--- src/rtl/clock_controller.sv ---
// CPU clock sequencer: continuous run, single micro-step and whole-instruction
// step from sys_clk, with a debounced step button and sticky halt handling.
module clock_controller #(
    parameter int HALF_PERIOD = 4,
    parameter int DEBOUNCE    = 16,
    parameter int STEPS       = 5
) (
    input  logic                     sys_clk,
    input  logic                     rst,
    input  logic                     mode,
    input  logic                     instr_step,
    input  logic                     step_btn,
    input  logic                     halt,
    output logic                     cpu_clk,
    output logic                     clk_rise,
    output logic [$clog2(STEPS)-1:0] micro,
    output logic                     halted,
    output logic                     busy
);
    localparam int TW = $clog2(HALF_PERIOD) + 1;
    localparam int DW = $clog2(DEBOUNCE) + 1;
    localparam int MW = $clog2(STEPS);
    localparam logic [TW-1:0] T_RELOAD = TW'(HALF_PERIOD - 1);
    localparam logic [DW-1:0] D_LAST   = DW'(DEBOUNCE - 1);
    localparam logic [MW-1:0] M_LAST   = MW'(STEPS - 1);

    typedef enum logic [2:0] {STOP, RUN_HI, RUN_LO, STEP_HI, STEP_LO} state_t;

    state_t        state;
    state_t        state_nx;
    logic [TW-1:0] timer;
    logic          halt_pend;
    logic          halt_now;
    logic          timer_done;
    logic          entering;
    logic          enter_hi;

    logic          btn_p0;
    logic          btn_p1;
    logic          btn_level;
    logic          step_req;
    logic [DW-1:0] db_cnt;

    // Stage p0/p1: two-flop synchroniser, then debounce on the p1 sample
    always_ff @(posedge sys_clk or posedge rst) begin
        if (rst) begin
            btn_p0    <= 1'b0;
            btn_p1    <= 1'b0;
            btn_level <= 1'b0;
            db_cnt    <= '0;
            step_req  <= 1'b0;
        end else begin
            btn_p0   <= step_btn;
            btn_p1   <= btn_p0;
            step_req <= 1'b0;
            if (btn_p1 == btn_level) begin
                db_cnt <= '0;
            end else if (db_cnt == D_LAST) begin
                db_cnt    <= '0;
                btn_level <= btn_p1;
                step_req  <= btn_p1;
            end else begin
                db_cnt <= db_cnt + DW'(1);
            end
        end
    end

    // A halt arriving in the very last low cycle still stops this pulse.
    assign halt_now   = halt_pend | halt;
    assign timer_done = (timer == '0);

    always_comb begin
        state_nx = state;
        case (state)
            STOP: begin
                if (!halted) begin
                    if (!mode)
                        state_nx = RUN_HI;
                    else if (step_req)
                        state_nx = STEP_HI;
                end
            end
            RUN_HI:  if (timer_done) state_nx = RUN_LO;
            RUN_LO:  if (timer_done) state_nx = (halt_now || mode) ? STOP : RUN_HI;
            STEP_HI: if (timer_done) state_nx = STEP_LO;
            STEP_LO: begin
                if (timer_done) begin
                    if (!halt_now && instr_step && (micro != '0))
                        state_nx = STEP_HI;
                    else
                        state_nx = STOP;
                end
            end
            default: state_nx = STOP;
        endcase
    end

    assign entering = (state_nx != state);
    assign enter_hi = entering && (state_nx == RUN_HI || state_nx == STEP_HI);

    // Every output is registered from the next state, so cpu_clk cannot glitch.
    always_ff @(posedge sys_clk or posedge rst) begin
        if (rst) begin
            state     <= STOP;
            timer     <= '0;
            micro     <= '0;
            cpu_clk   <= 1'b0;
            clk_rise  <= 1'b0;
            halted    <= 1'b0;
            busy      <= 1'b0;
            halt_pend <= 1'b0;
        end else begin
            state    <= state_nx;
            clk_rise <= enter_hi;
            cpu_clk  <= (state_nx == RUN_HI) || (state_nx == STEP_HI);
            busy     <= (state_nx != STOP);
            if (halt)
                halt_pend <= 1'b1;
            if (entering) begin
                timer <= (state_nx == STOP) ? '0 : T_RELOAD;
                if (state_nx == STOP && halt_now)
                    halted <= 1'b1;
            end else if (!timer_done) begin
                timer <= timer - TW'(1);
            end
            if (enter_hi)
                micro <= (micro == M_LAST) ? '0 : micro + MW'(1);
        end
    end

endmodule

--- config.mk ---
export PLATFORM = ihp-sg13g2
export DESIGN_NAME = clock_controller
export DESIGN_NICKNAME = d
export VERILOG_FILES = /design/src/rtl/clock_controller.sv
export SDC_FILE = /design/constraint.sdc
export NUM_CORES = 1
export LEC_CHECK = 0
export ABC_AREA = 1
export ABC_CLOCK_PERIOD_IN_PS = 1170
export BUFFER_PORTS_ARGS = -buffer_cell sg13g2_buf_2
export CAP_MARGIN = 25
export CORE_AREA = 22 22 85 88
export CTS_BUF_LIST = sg13g2_buf_4 sg13g2_buf_8
export DETAILED_ROUTE_END_ITERATION = 10
export DIE_AREA = 0 0 107 110
export HOLD_SLACK_MARGIN = 0.06
export PLACE_DENSITY = 0.7
export SYNTH_ARGS = -nofsm -noshare
export SYNTH_HDL_FRONTEND = slang
export SYNTH_SLANG_ARGS = --single-unit
--- constraint.sdc ---
create_clock -name sys_clk -period 1.17 [get_ports sys_clk]
set_input_delay 0.234 -clock sys_clk [delete_from_list [all_inputs] [get_ports sys_clk]]
set_output_delay 0.234 -clock sys_clk [all_outputs]
set_load 0.01 [all_outputs]
Word-level counts from Yosys, hierarchy flattened
Index checks and enable logic that the tools add are counted.
{ "word_totals": {"regBits": 23, "elab_cells": 61, "output_inout_bits": 7, "inputBits": 6} }
{ "op_classes": {"addsub": 3, "n_bitwise": 2, "n_eq_ne": 11, "n_reduce_logical": 14, "mux": 18} }
{ "ops": {"columns": ["cell", "count"], "rows": [
  ["$mux 3", 10],
  ["$pmux 3 s5", 1],
  ["$mux 5", 2],
  ["$eq 3x2->1 const B", 3],
  ["$logic_not 3->1", 3],
  ["$eq 3x1->1 const B", 2],
  ["$eq 3x3->1 const B", 2],
  ["$reduce_bool 3->1", 2],
  ["$add 5x1->5 const B", 1],
  ["$eq 5x4->1 const B", 1],
  ["$logic_and 1x1->1", 4],
  ["$mux 2", 2],
  ["$reduce_and 2->1", 2],
  ["$add 3x1->3 const B", 1],
  ["$mux 1", 3],
  ["$ne 3x3->1", 1],
  ["$sub 3x1->3 const B", 1],
  ["$logic_or 1x1->1", 2],
  ["$ne 2x1->1 const B", 1],
  ["$eq 1x1->1", 1],
  ["$logic_not 1->1", 1],
  ["$not 1->1", 1],
  ["$or 1x1->1", 1]
]} }

Depth between registers and ports, before layout
Gate-level depths: netlist of run 1.
{ "logic_depth": {"depth_word": 10, "ltp_mapped": 11, "mapped_depth_nobuf": 11} }

Least setup slack after synthesis of run 1
Ideal clock, no wire load.
{ "synth_timing": {"kind": "reg-to-reg", "startpoint": "reg timer[0]", "endpoint": "reg timer[1]", "path_buffers": 0, "setup_time_ns": 0.123, "arrival_time_ns": 0.923, "t_required_ns": 1.047, "synth_period_minus_slack_ns": 1.046, "path_slack_ns": 0.124, "path_stages_with_launch": 11, "path_cell_list": "dfrbpq_1 > nor2_2 > nand2_2 > nor2_2 > nor2b_1 > nor2_1 > nand2_2 > xnor2_1 > nand2_2 > nor2_1 > a21oi_1"} }
{ "synth_between": {"elab_chain_cells": 6} }
{ "synth_rtl": {"columns": ["element", "line", "rtl"], "rows": [
  ["from (decl)", "31", "logic [TW-1:0] timer;"],
  ["from (signal assigned)", "120", "timer <= (state_nx == STOP) ? '0 : T_RELOAD;"],
  ["from (signal assigned)", "124", "timer <= timer - TW'(1);"],
  ["$logic_not 3->1 (*)", "70", "assign timer_done = (timer == '0);"],
  ["$mux 3, on equally long branches", null, null],
  ["$pmux 3 s5 (*)", "74", "case (state)"],
  ["named net state_nx[0]", "30", "state_t state_nx;"],
  ["$logic_not 3->1", "120", null],
  ["$mux 2", "120", null],
  ["$mux 3", "119", "if (entering) begin"]
]} }
The timed path passes the listed nets; every way through them passes the cells marked *. The select of a mux whose other input is x is not followed.
A chain may end at the register's enable or synchronous reset.

Final worst setup path of run 1
{ "layout_timing": {"startpoint": "reg timer[0]", "endpoint": "reg timer[0]"} }
The elaborated chain is that of the path after synthesis.

==> results of run 1 <==
==> power groups by stage <==
stage	sequential [mW]	combinational (mW)	clock, mW
after floorplan	1.08	0.103	0
after global placement	1.08	0.153	0
after detailed placement	1.08	0.151	0
after CTS	1.07	0.186	0.332
after global routing	1.08	0.219	0.354
final	1.08	0.196	0.323
==> per-stage QoR <==
stage               utilization [%]  std cells  TNS (ns)  hold slack [ns]
detailed placement             51.1        138   -0.0202            0.186
floorplan                         -        116         0            0.184
CTS                            54.2        147         0            0.121
global route                   55.0        148    -0.568            0.113
finish                         55.0        148    -0.122            0.129
global placement               51.1        138         0            0.184
==> routing by layer <==
layer / up-vias / global-route usage (%) / wire length (um)
Metal3: 2 / 6.02 / 1310
Metal5: - / 0 / 0
Metal2: 352 / 10.1 / 1570
Metal1: 445 / - / -
Metal4: 0 / 0 / 21
==> cell families after synthesis <==
logic type                Yosys count
DFF                                22
AOI/OAI and AO/OA                  14
buffers and inverters              18
xor gates and xnor gates            4
and+or+nand+nor                    58
==> flip-flops by register name, summed over array words and instances, names as in the netlist <==
signal / flops
step_req: 1
btn_p1: 1
state: 3
db_cnt: 5
btn_p0: 1
halt_pend: 1
busy: 1
halted: 1
timer: 3
micro: 3
clk_rise: 1
btn_level: 1
==> final cells by class <==
cell class / instances / share of cell area, %
inverter: 18 / 4.66
sequential: 22 / 48.9
clock inverter: 2 / 0.490
clock buffer: 5 / 3.27
multi-input combinational: 76 / 33.4
timing repair buffer: 25 / 9.31
==> worst max-delay path: stages (launching register included) <==
cell,delay [ns]
dfrbpq_2,0.19
nor2_2,0.08
nand2_2,0.13
nor2_2,0.10
nor2b_2,0.12
nor2_2,0.04
nand2_2,0.05
xnor2_1,0.13
nand2_2,0.12
o21ai_1,0.11
==> worst paths after layout <==
kind                            slack [ns]  depth (start not counted)                 start              endpoint
worst min register to register        0.20                          0      btn_p0$_DFF_PP0_      btn_p1$_DFF_PP0_
worst max register to register       -0.04                          9  timer[0]$_DFFE_PP0P_  timer[0]$_DFFE_PP0P_
min in group asynchronous             0.40                          2                   rst  micro[2]$_DFFE_PP0P_
worst max-delay path                 -0.04                          9  timer[0]$_DFFE_PP0P_  timer[0]$_DFFE_PP0P_
max in group asynchronous             0.56                          3                   rst  timer[2]$_DFFE_PP0P_
worst min-delay path                  0.13                          1              step_btn      btn_p0$_DFF_PP0_
==> synthesized netlist by cell type <==
cell type,number
nor2_2,3
nand2_2,4
a21o_1,1
nor2b_1,3
or2_2,1
a21oi_2,1
nand4_1,1
nand3b_1,3
nor2b_2,2
xor2_1,2
a21oi_1,5
nand3_1,4
o21ai_1,7
inv_1,16
nand2_1,17
nand2b_1,1
inv_2,2
nor3_1,6
dfrbpq_1,22
nor2_1,13
xnor2_1,2
==> timing repair <==
action                                  CTS  global route
setup buffers                             2             1
hold endpoints to repair                  0             0
pin swaps                                 6             8
endpoints found under the setup margin    3             7
resized for setup                         8             7
==> flow_metrics.tcl, run 1 <==
set metrics [dict create \
    grt_max_degree 9 \
    vias_per_cell 5.40 \
    layout_commonest_cell "dfrbpq_1" \
    antenna-diode-count 0 \
    syn_avg_cell_area_um2 16.2 \
    hold_class "in -> reg" \
    drv_fanout 0 \
    violations "negative setup slack" \
    synth_comb_area_leader "simple AND/OR/NAND/NOR gates" \
    io_buffers 12 \
    cp_data_required_time_ns 1.23 \
    worst_pin_slew_ns 0.194 \
    finalMaxSlewViolations 0 \
    most-common-layout-cells "18 x dfrbpq_1, 17 x inv_1, 14 x nand2_1, 14 x buf_2, 11 x buf_1" \
    dp_hpwl_mm 2.16 \
    status "complete, but fails checks" \
    yosys.area_share.simple_pct 26.9 \
    drcViolationCount 0 \
    ys_seq_area_share_pct 57.3 \
    cts_buffer_depth 2 \
    gp_congestion 0.506 \
    setup_slack_ns -0.0400 \
    finalHoldViolCount 0 \
    synth_cell_types 21 \
    tapCellCount 0 \
    dr.pass1.iters 3 \
    die-area_mm2 0.0118 \
    overflow 0 \
    synth_xor_area_share_pct 3.09 \
    skew_ns 0.00412 \
    finalNetCount 154 \
    start_util_pct 46.5 \
    first_global_vias 855 \
    groute.usage.overall_pct 3.92 \
    clkPwrFrac_pct 20.3 \
    clock_latency_ns 0.19 \
    drtIter0Drc 25 \
    cts_tree "built" \
    cp-start-kind "flop" \
    max_freq_mhz 826 \
    seq_power_share_pct 67.5 \
    switching_share_pct 18.1 \
    vdd_ir_drop_max_v 0.0111 \
    grt_pass1_wl_mm 4.81 \
    synth-compound-area-share_pct 7.24 \
    cts_buffers 5 \
    die_w_um 107 \
    dr_total_vias 799 \
    crit_type "reg -> reg" \
    power.density_mw_per_mm2 718 \
    multi_input_area_um2 742 \
    placedInstanceArea_mm2 0.00206 \
    syn2layout_area_growth_pct 18.1 \
    power.leakage_nw 124 \
    maxCapViolCount 0 \
    seqCellArea_mm2 0.00109 \
    rows 17 \
    core-area_mm2 0.00404 \
    rsz0062_at_grt "yes" \
    final_area_mm2 0.00222 \
    p_switching_mw 0.288 \
    synth-seq-cells 22 \
    fill_cells 235 \
    ant_nets 0 \
    clock_sinks 22 \
    drive_gt1_share_pct 31.8 \
    syn_inst 116 \
    path_clk_slew_ns 0.04 \
    pwr-share-comb_pct 12.3 \
    end_kind "flop" \
    synth.area.mux_share_pct 0 \
    cts-hold-fix-buffers 0 \
    finalCriticalPeriod_ns 1.21 \
    antenna_found_initial 0 \
    p_total_mw 1.59 \
    pre_cts_ws_ns -0.0197 \
    yosys.area.top_type_share_pct 57.3 \
    die_height_um 110 \
    synth_nets 122 \
    synth.area.top_cells "dfrbpq_1 57%, nand2_1 6.6%, nor2_1 5.0%" \
    drt-wirelength-per-cell_um 19.6 \
    io_pins 13 \
    synth_largest_area_cell "dfrbpq_1" \
    p_int_mw 1.31 \
    syn_area_mm2 0.00188 \
    crit_fanout 6 \
    routed_wl_mm 2.91 \
    period_share_pct 103 \
    clk_root_buffer_cell "buf_4" \
    yosysWarningCount 1 \
    setup_viol 4 \
    arrival_ns 1.27 \
    maxSlewHeadroom_pct 92.3 \
    htree_num_levels 2 \
]
Note: power is estimated with default switching activity, not from simulation.
==> run 2: changes to the inputs <==
--- a/config.mk
+++ b/config.mk
@@ -14,7 +14,7 @@
 export DETAILED_ROUTE_END_ITERATION = 10
 export DIE_AREA = 0 0 107 110
 export HOLD_SLACK_MARGIN = 0.06
-export PLACE_DENSITY = 0.7
+export PLACE_DENSITY_LB_ADDON = 0.08
 export SYNTH_ARGS = -nofsm -noshare
 export SYNTH_HDL_FRONTEND = slang
 export SYNTH_SLANG_ARGS = --single-unit
==> run 2 against run 1 <==
- the flow still finishes with violations (negative setup slack)
- sequential share of layout area shrank 0.24 points
- critical endpoint is now halted$_DFFE_PP0P_
- core utilization is 0.18 points higher
- non-clock buffer count is 5 higher
- flip-flop and latch count unchanged
- critical path type unchanged
- global-route usage decreased by 0.099 points
- sequential power hardly changed
- clock power hardly changed
- power increased by 0.23%
- register-to-register slack gained 0.03 ns
- wire length increased by 1.0%
- clock-buffer cell count unchanged
==> flow_metrics.tcl, run 2 (synthesized netlist as in run 1, its figures left out) <==
set metrics [dict create \
    status "complete, but fails checks" \
    violations "negative setup slack" \
    htree_num_levels 2 \
    holdPathStages 1 \
    clock_sinks 22 \
    worst_pin_slew_ns 0.215 \
    worst_path_largest_cell_delay_ns 0.19 \
    critPathTopFamily "simple AND/OR/NAND/NOR gates" \
    cp_cell_sequence "nor2_2 > nand2_2 > nand2_2 > o21ai_1 > nor2_1 > nand2_2 > inv_2 > nand3_1 > buf_1 > nand3b_1 > nand2_1" \
    setup_slack_ns -0.0128 \
    dp_hpwl_mm 2.19 \
    drv_fanout 0 \
    skew_ns 0.00585 \
    layout_commonest_cell "dfrbpq_1" \
    first_global_vias 842 \
    fill_cells 244 \
    gp_congestion 0.472 \
    ff2ff_setup_slack_ns -0.01 \
    rr_startpoint "timer[0]$_DFFE_PP0P_" \
    crit_fanout 7 \
    clk_root_buffer_cell "buf_4" \
    overflow 0 \
    crit_path_top_delay_cell "dfrbpq_2" \
    antenna-diode-count 0 \
    rsz0062_at_grt "yes" \
    cts-hold-fix-buffers 0 \
    drive_gt1_share_pct 26.1 \
    antenna_found_initial 0 \
    grt_max_degree 9 \
    finalCriticalPeriod_ns 1.18 \
    cp_data_required_time_ns 1.24 \
    cts_buffer_depth 2 \
    end_kind "flop" \
    finalNetCount 159 \
    finalMaxSlewViolations 0 \
    setup_viol 2 \
    placedInstanceArea_mm2 0.00210 \
    power.density_mw_per_mm2 717 \
    maxCapViolCount 0 \
    min_from "step_btn" \
    cp-start-kind "flop" \
    syn2layout_area_growth_pct 18.5 \
    drcViolationCount 0 \
    top_register "db_cnt" \
    crit_type "reg -> reg" \
    fin_util_pct 55.1 \
    final_area_mm2 0.00223 \
    grt_pass1_wl_mm 4.75 \
    ant_nets 0 \
    vdd_ir_drop_max_v 0.00416 \
    pre_cts_ws_ns -0.0331 \
    period_share_pct 101 \
    clock_latency_ns 0.19 \
    hold_class "in -> reg" \
    path_clk_slew_ns 0.04 \
    start_util_pct 46.5 \
    io_buffers 12 \
    vias_per_cell 5.33 \
    die_w_um 107 \
    cpMostUsedCell "nand2_2" \
    hold_end "btn_p0$_DFF_PP0_" \
    max_freq_mhz 845 \
    die_height_um 110 \
    rows 17 \
    most-common-layout-cells "19 x dfrbpq_1, 17 x inv_1, 15 x nand2_1, 15 x buf_2, 15 x buf_1" \
    io_pins 13 \
    cts_tree "built" \
    maxSlewHeadroom_pct 91.4 \
    core-area_mm2 0.00404 \
    r2r_cells 11 \
    cts_buffers 5 \
    drtIter0Drc 37 \
    dr.pass1.iters 4 \
    groute.usage.overall_pct 3.82 \
    power.leakage_nw 121 \
    largest_reg_flops 5 \
    reg2reg_to "halted$_DFFE_PP0P_" \
    dr_total_vias 815 \
    finalHoldViolCount 0 \
    die-area_mm2 0.0118 \
    tapCellCount 0 \
    worst-path-buf-inv 2 \
    drt-wirelength-per-cell_um 19.2 \
    arrival_ns 1.26 \
    routed_wl_mm 2.94 \
]
run 2: cell count changes in the layout (fill, tap and decap cells not counted), sizes merged:
cell,delta
buf,+5
run 2: worst max-delay path by stage:
stage | start | endpoint | cells past startpoint
after floorplan | halt | timer[1]$_DFFE_PP0P_ | 9
after global placement | timer[0]$_DFFE_PP0P_ | timer[1]$_DFFE_PP0P_ | 11
after detailed placement | timer[0]$_DFFE_PP0P_ | timer[1]$_DFFE_PP0P_ | 12
after CTS | timer[0]$_DFFE_PP0P_ | timer[1]$_DFFE_PP0P_ | 11
after global routing | timer[0]$_DFFE_PP0P_ | halted$_DFFE_PP0P_ | 11
final | timer[0]$_DFFE_PP0P_ | halted$_DFFE_PP0P_ | 11
run 2: stage by stage:
step	cells	power, mW	hold slack, ns	setup TNS [ns]
after CTS	152	1.60	0.124	-0.000947
final	153	1.60	0.131	-0.0164
after global placement	143	1.26	0.185	-0.00718
after detailed placement	143	1.26	0.186	-0.0726
after floorplan	116	1.19	0.184	0
after global routing	153	1.66	0.115	-0.707
run 2: what timing repair did:
item                       CTS  global route
setup endpoints to repair    4             8
hold endpoints to repair     0             0
pin swaps                    0             3
gates resized for setup      3             5
setup buffers                2             1
cloned                       0             0
run 2: routing by layer:
layer   vias to the layer above  GRT usage [%]  wire (um)
Metal1                      459              -          -
Metal5                        -              0          0
Metal2                      338           9.40       1680
Metal3                       18           6.21       1220
Metal4                        0              0         31
run 2: cell type report:
| type | instances | area [um2] | share of cell area [%] |
|---|---|---|---|
| clock buffer | 5 | 72.6 | 3.26 |
| multi-input combinational | 76 | 713 | 32.0 |
| timing repair buffer | 30 | 245 | 11.0 |
| inverter | 18 | 103 | 4.64 |
| clock inverter | 2 | 10.9 | 0.489 |
| sequential | 22 | 1080 | 48.6 |
run 2: report_power, final:
part / switching [mW] / internal [mW]
Combinational: 0.108 / 0.0947
Clock: 0.161 / 0.162
Sequential: 0.0140 / 1.06
Total: 0.283 / 1.31
==> run 3: changes to the inputs <==
--- a/config.mk
+++ b/config.mk
@@ -5,7 +5,7 @@
 export SDC_FILE = /design/constraint.sdc
 export NUM_CORES = 1
 export LEC_CHECK = 0
-export ABC_AREA = 1
+export ABC_AREA = 0
 export ABC_CLOCK_PERIOD_IN_PS = 1170
 export BUFFER_PORTS_ARGS = -buffer_cell sg13g2_buf_2
 export CAP_MARGIN = 25
==> run 3 against run 2 <==
- the flow now finishes without violations
- flip-flop and latch count did not move
- sequential share of layout area fell by 1.1 points
- register-to-register slack better by 0.04 ns
- synthesized area is 0.58% lower
- clock power is essentially flat
- worst hold slack got worse by 0.0018 ns
- wire length increased by 2.2%
- core utilization is 1.3 points higher
- clock skew fell by 0.0045 ns
- clock-buffer cell count stayed put
- via count grew 0.12%
- synthesized cell count shrank 14%
- highest routed layer unchanged
==> flow_metrics.tcl, run 3 <==
set metrics [dict create \
    power.leakage_nw 119 \
    power.density_mw_per_mm2 885 \
    p_total_mw 2.02 \
    clock_latency_ns 0.19 \
    syn_area_mm2 0.00187 \
    worstSetupStartpoint "state[2]$_DFF_PP0_" \
    end_kind "flop" \
    fill_cells 229 \
    drv_fanout 0 \
    largest_reg_flops 5 \
    switching_share_pct 22.5 \
    overflow 0 \
    grt_max_degree 9 \
    drcViolationCount 0 \
    syn2layout_area_growth_pct 22.1 \
    routed_wl_mm 3.00 \
    skew_ns 0.00139 \
    setup_slack_ns 0.0297 \
    multi_input_area_um2 787 \
    pwr-share-comb_pct 24.6 \
    cts_buffer_depth 2 \
    die-area_mm2 0.0118 \
    ys_seq_area_share_pct 57.7 \
    finalMaxSlewViolations 0 \
    worst_pin_slew_ns 0.209 \
    synth_flop_cell "dfrbpq_1" \
    die_w_um 107 \
    seqCellArea_mm2 0.00109 \
    p_int_mw 1.57 \
    finalNetCount 148 \
    cp-start-kind "flop" \
    period_share_pct 97.5 \
    cp_data_required_time_ns 1.24 \
    antenna_found_initial 0 \
    start_util_pct 46.3 \
    clk_root_buffer_cell "buf_4" \
    seq_power_share_pct 59.3 \
    clock_sinks 22 \
    rsz0062_at_grt "yes" \
    synth_cell_types 28 \
    arrival_ns 1.21 \
    cts_tree "built" \
    synth-seq-cells 22 \
    placedInstanceArea_mm2 0.00213 \
    rr_startpoint "state[2]$_DFF_PP0_" \
    hold_class "in -> reg" \
    drt-wirelength-per-cell_um 21.1 \
    gp_congestion 0.474 \
    p_switching_mw 0.454 \
    fin_cells 142 \
    synth_largest_area_cell "dfrbpq_1" \
    vdd_ir_drop_max_v 0.00639 \
    ys_top_cells_by_count "22 x dfrbpq_1, 14 x nor2_1, 9 x nand2_1" \
    die_height_um 110 \
    io_buffers 12 \
    pre_cts_ws_ns 0.00828 \
    dp.cells 131 \
    first_global_vias 803 \
    vias_per_cell 5.75 \
    final_area_mm2 0.00228 \
    syn_inst 100 \
    layout_commonest_cell "buf_1" \
    drtIter0Drc 27 \
    yosys.area.top_type_share_pct 57.7 \
    synth.most_common_cell "dfrbpq_1" \
    max_freq_mhz 877 \
    rows 17 \
    grt_pass1_wl_mm 4.73 \
    dr.pass1.iters 4 \
    crit_type "reg -> reg" \
    tapCellCount 0 \
    crit_fanout 4 \
    antenna-diode-count 0 \
    maxCapViolCount 0 \
    groute.usage.overall_pct 3.79 \
    io_pins 13 \
    status "completed" \
    synth_nets 106 \
    cts_buffers 5 \
    most-common-layout-cells "20 x buf_1, 18 x dfrbpq_1, 15 x buf_2" \
    core-area_mm2 0.00404 \
    drive_gt1_share_pct 25.4 \
    clkPwrFrac_pct 16.1 \
    dr_total_vias 816 \
    finalCriticalPeriod_ns 1.14 \
    setup_viol 0 \
    synth.area.top_cells "dfrbpq_1 58%, nor2_1 5.4%, nand2_1 3.5%" \
    htree_num_levels 2 \
    dp_hpwl_mm 2.24 \
    top_register "db_cnt" \
    yosysWarningCount 1 \
    ant_nets 0 \
    path_clk_slew_ns 0.04 \
    finalHoldViolCount 0 \
    maxSlewHeadroom_pct 91.7 \
    syn_avg_cell_area_um2 18.7 \
    min_from "step_btn" \
]
-- run 3: cell types whose count changed after synthesis, moves of 3 or more --
cell      previous run  this run
nor3_1               6         2
mux2_1               0         3
nand2_2              4         0
nand2_1             17         9
nor2_2               3         0
inv_1               16         4
o21ai_1              7         2
nand2b_1             1         4
-- run 3: worst max-delay path: stages (launching register included) --
cell and delay [ns]:
dfrbpq_1 0.24, buf_2 0.13, and4_1 0.17, a21o_1 0.14, nor3_2 0.05, a21oi_2 0.11
mux2_1 0.19
-- run 3: final timing paths --
| path | to | cells after the start | slack, ns |
|---|---|---|---|
| worst min register to register | btn_p1$_DFF_PP0_ | 0 | 0.20 |
| worst max register to register | timer[1]$_DFFE_PP0P_ | 6 | 0.03 |
| worst max-delay path | timer[1]$_DFFE_PP0P_ | 6 | 0.03 |
| worst min-delay path | btn_p0$_DFF_PP0_ | 1 | 0.13 |
| min in group asynchronous | db_cnt[4]$_DFF_PP0_ | 2 | 0.39 |
| max in group asynchronous | halted$_DFFE_PP0P_ | 3 | 0.57 |
-- run 3: final cells by class --
cell class	count	share of cell area, %
clock inverter	2	0.477
clock buffer	5	3.18
inverter	4	0.954
multi-input combinational	73	34.5
timing repair buffer	36	13.4
sequential	22	47.5
-- run 3: cell families after synthesis --
family                 Yosys count  synth area share [%]
XOR/XNOR                         6                  4.66
buffers and inverters            5                  1.94
AO/OA/AOI/OAI                   12                  6.89
AND/OR/NAND/NOR                 51                  24.9
flip-flops                      22                  57.7
multiplexers                     4                  3.98
-- run 3: what timing repair did --
item,4_1_cts,5_1_grt
hold buffers,0,0
setup buffers,0,4
setup endpoints to repair,0,7
gates resized for setup,0,9
hold endpoints to repair,0,0
-- run 3: power by group through the flow --
stage	Sequential (mW)	Combinational, mW	Clock, mW
finish	1.20	0.496	0.325
global route	1.21	0.552	0.356
CTS	1.19	0.476	0.333
detailed placement	1.20	0.474	0
global placement	1.20	0.469	0
floorplan	1.24	0.242	0
-- run 3: metrics by stage --
stage	hold WS (ns)	util [%]	TNS [ns]
2_1_floorplan	0.184	-	0
3_3_place_gp	0.187	52.7	0
3_5_place_dp	0.188	52.7	0
4_1_cts	0.125	54.8	0
5_1_grt	0.115	56.5	-0.0751
6_report	0.129	56.5	0
-- run 3: routing by layer --
metal,wire length (um),vias up,GRT usage (%)
Metal5,0,-,0
Metal3,1170,6,5.54
Metal4,25,0,0
Metal1,-,444,-
Metal2,1800,366,10.1
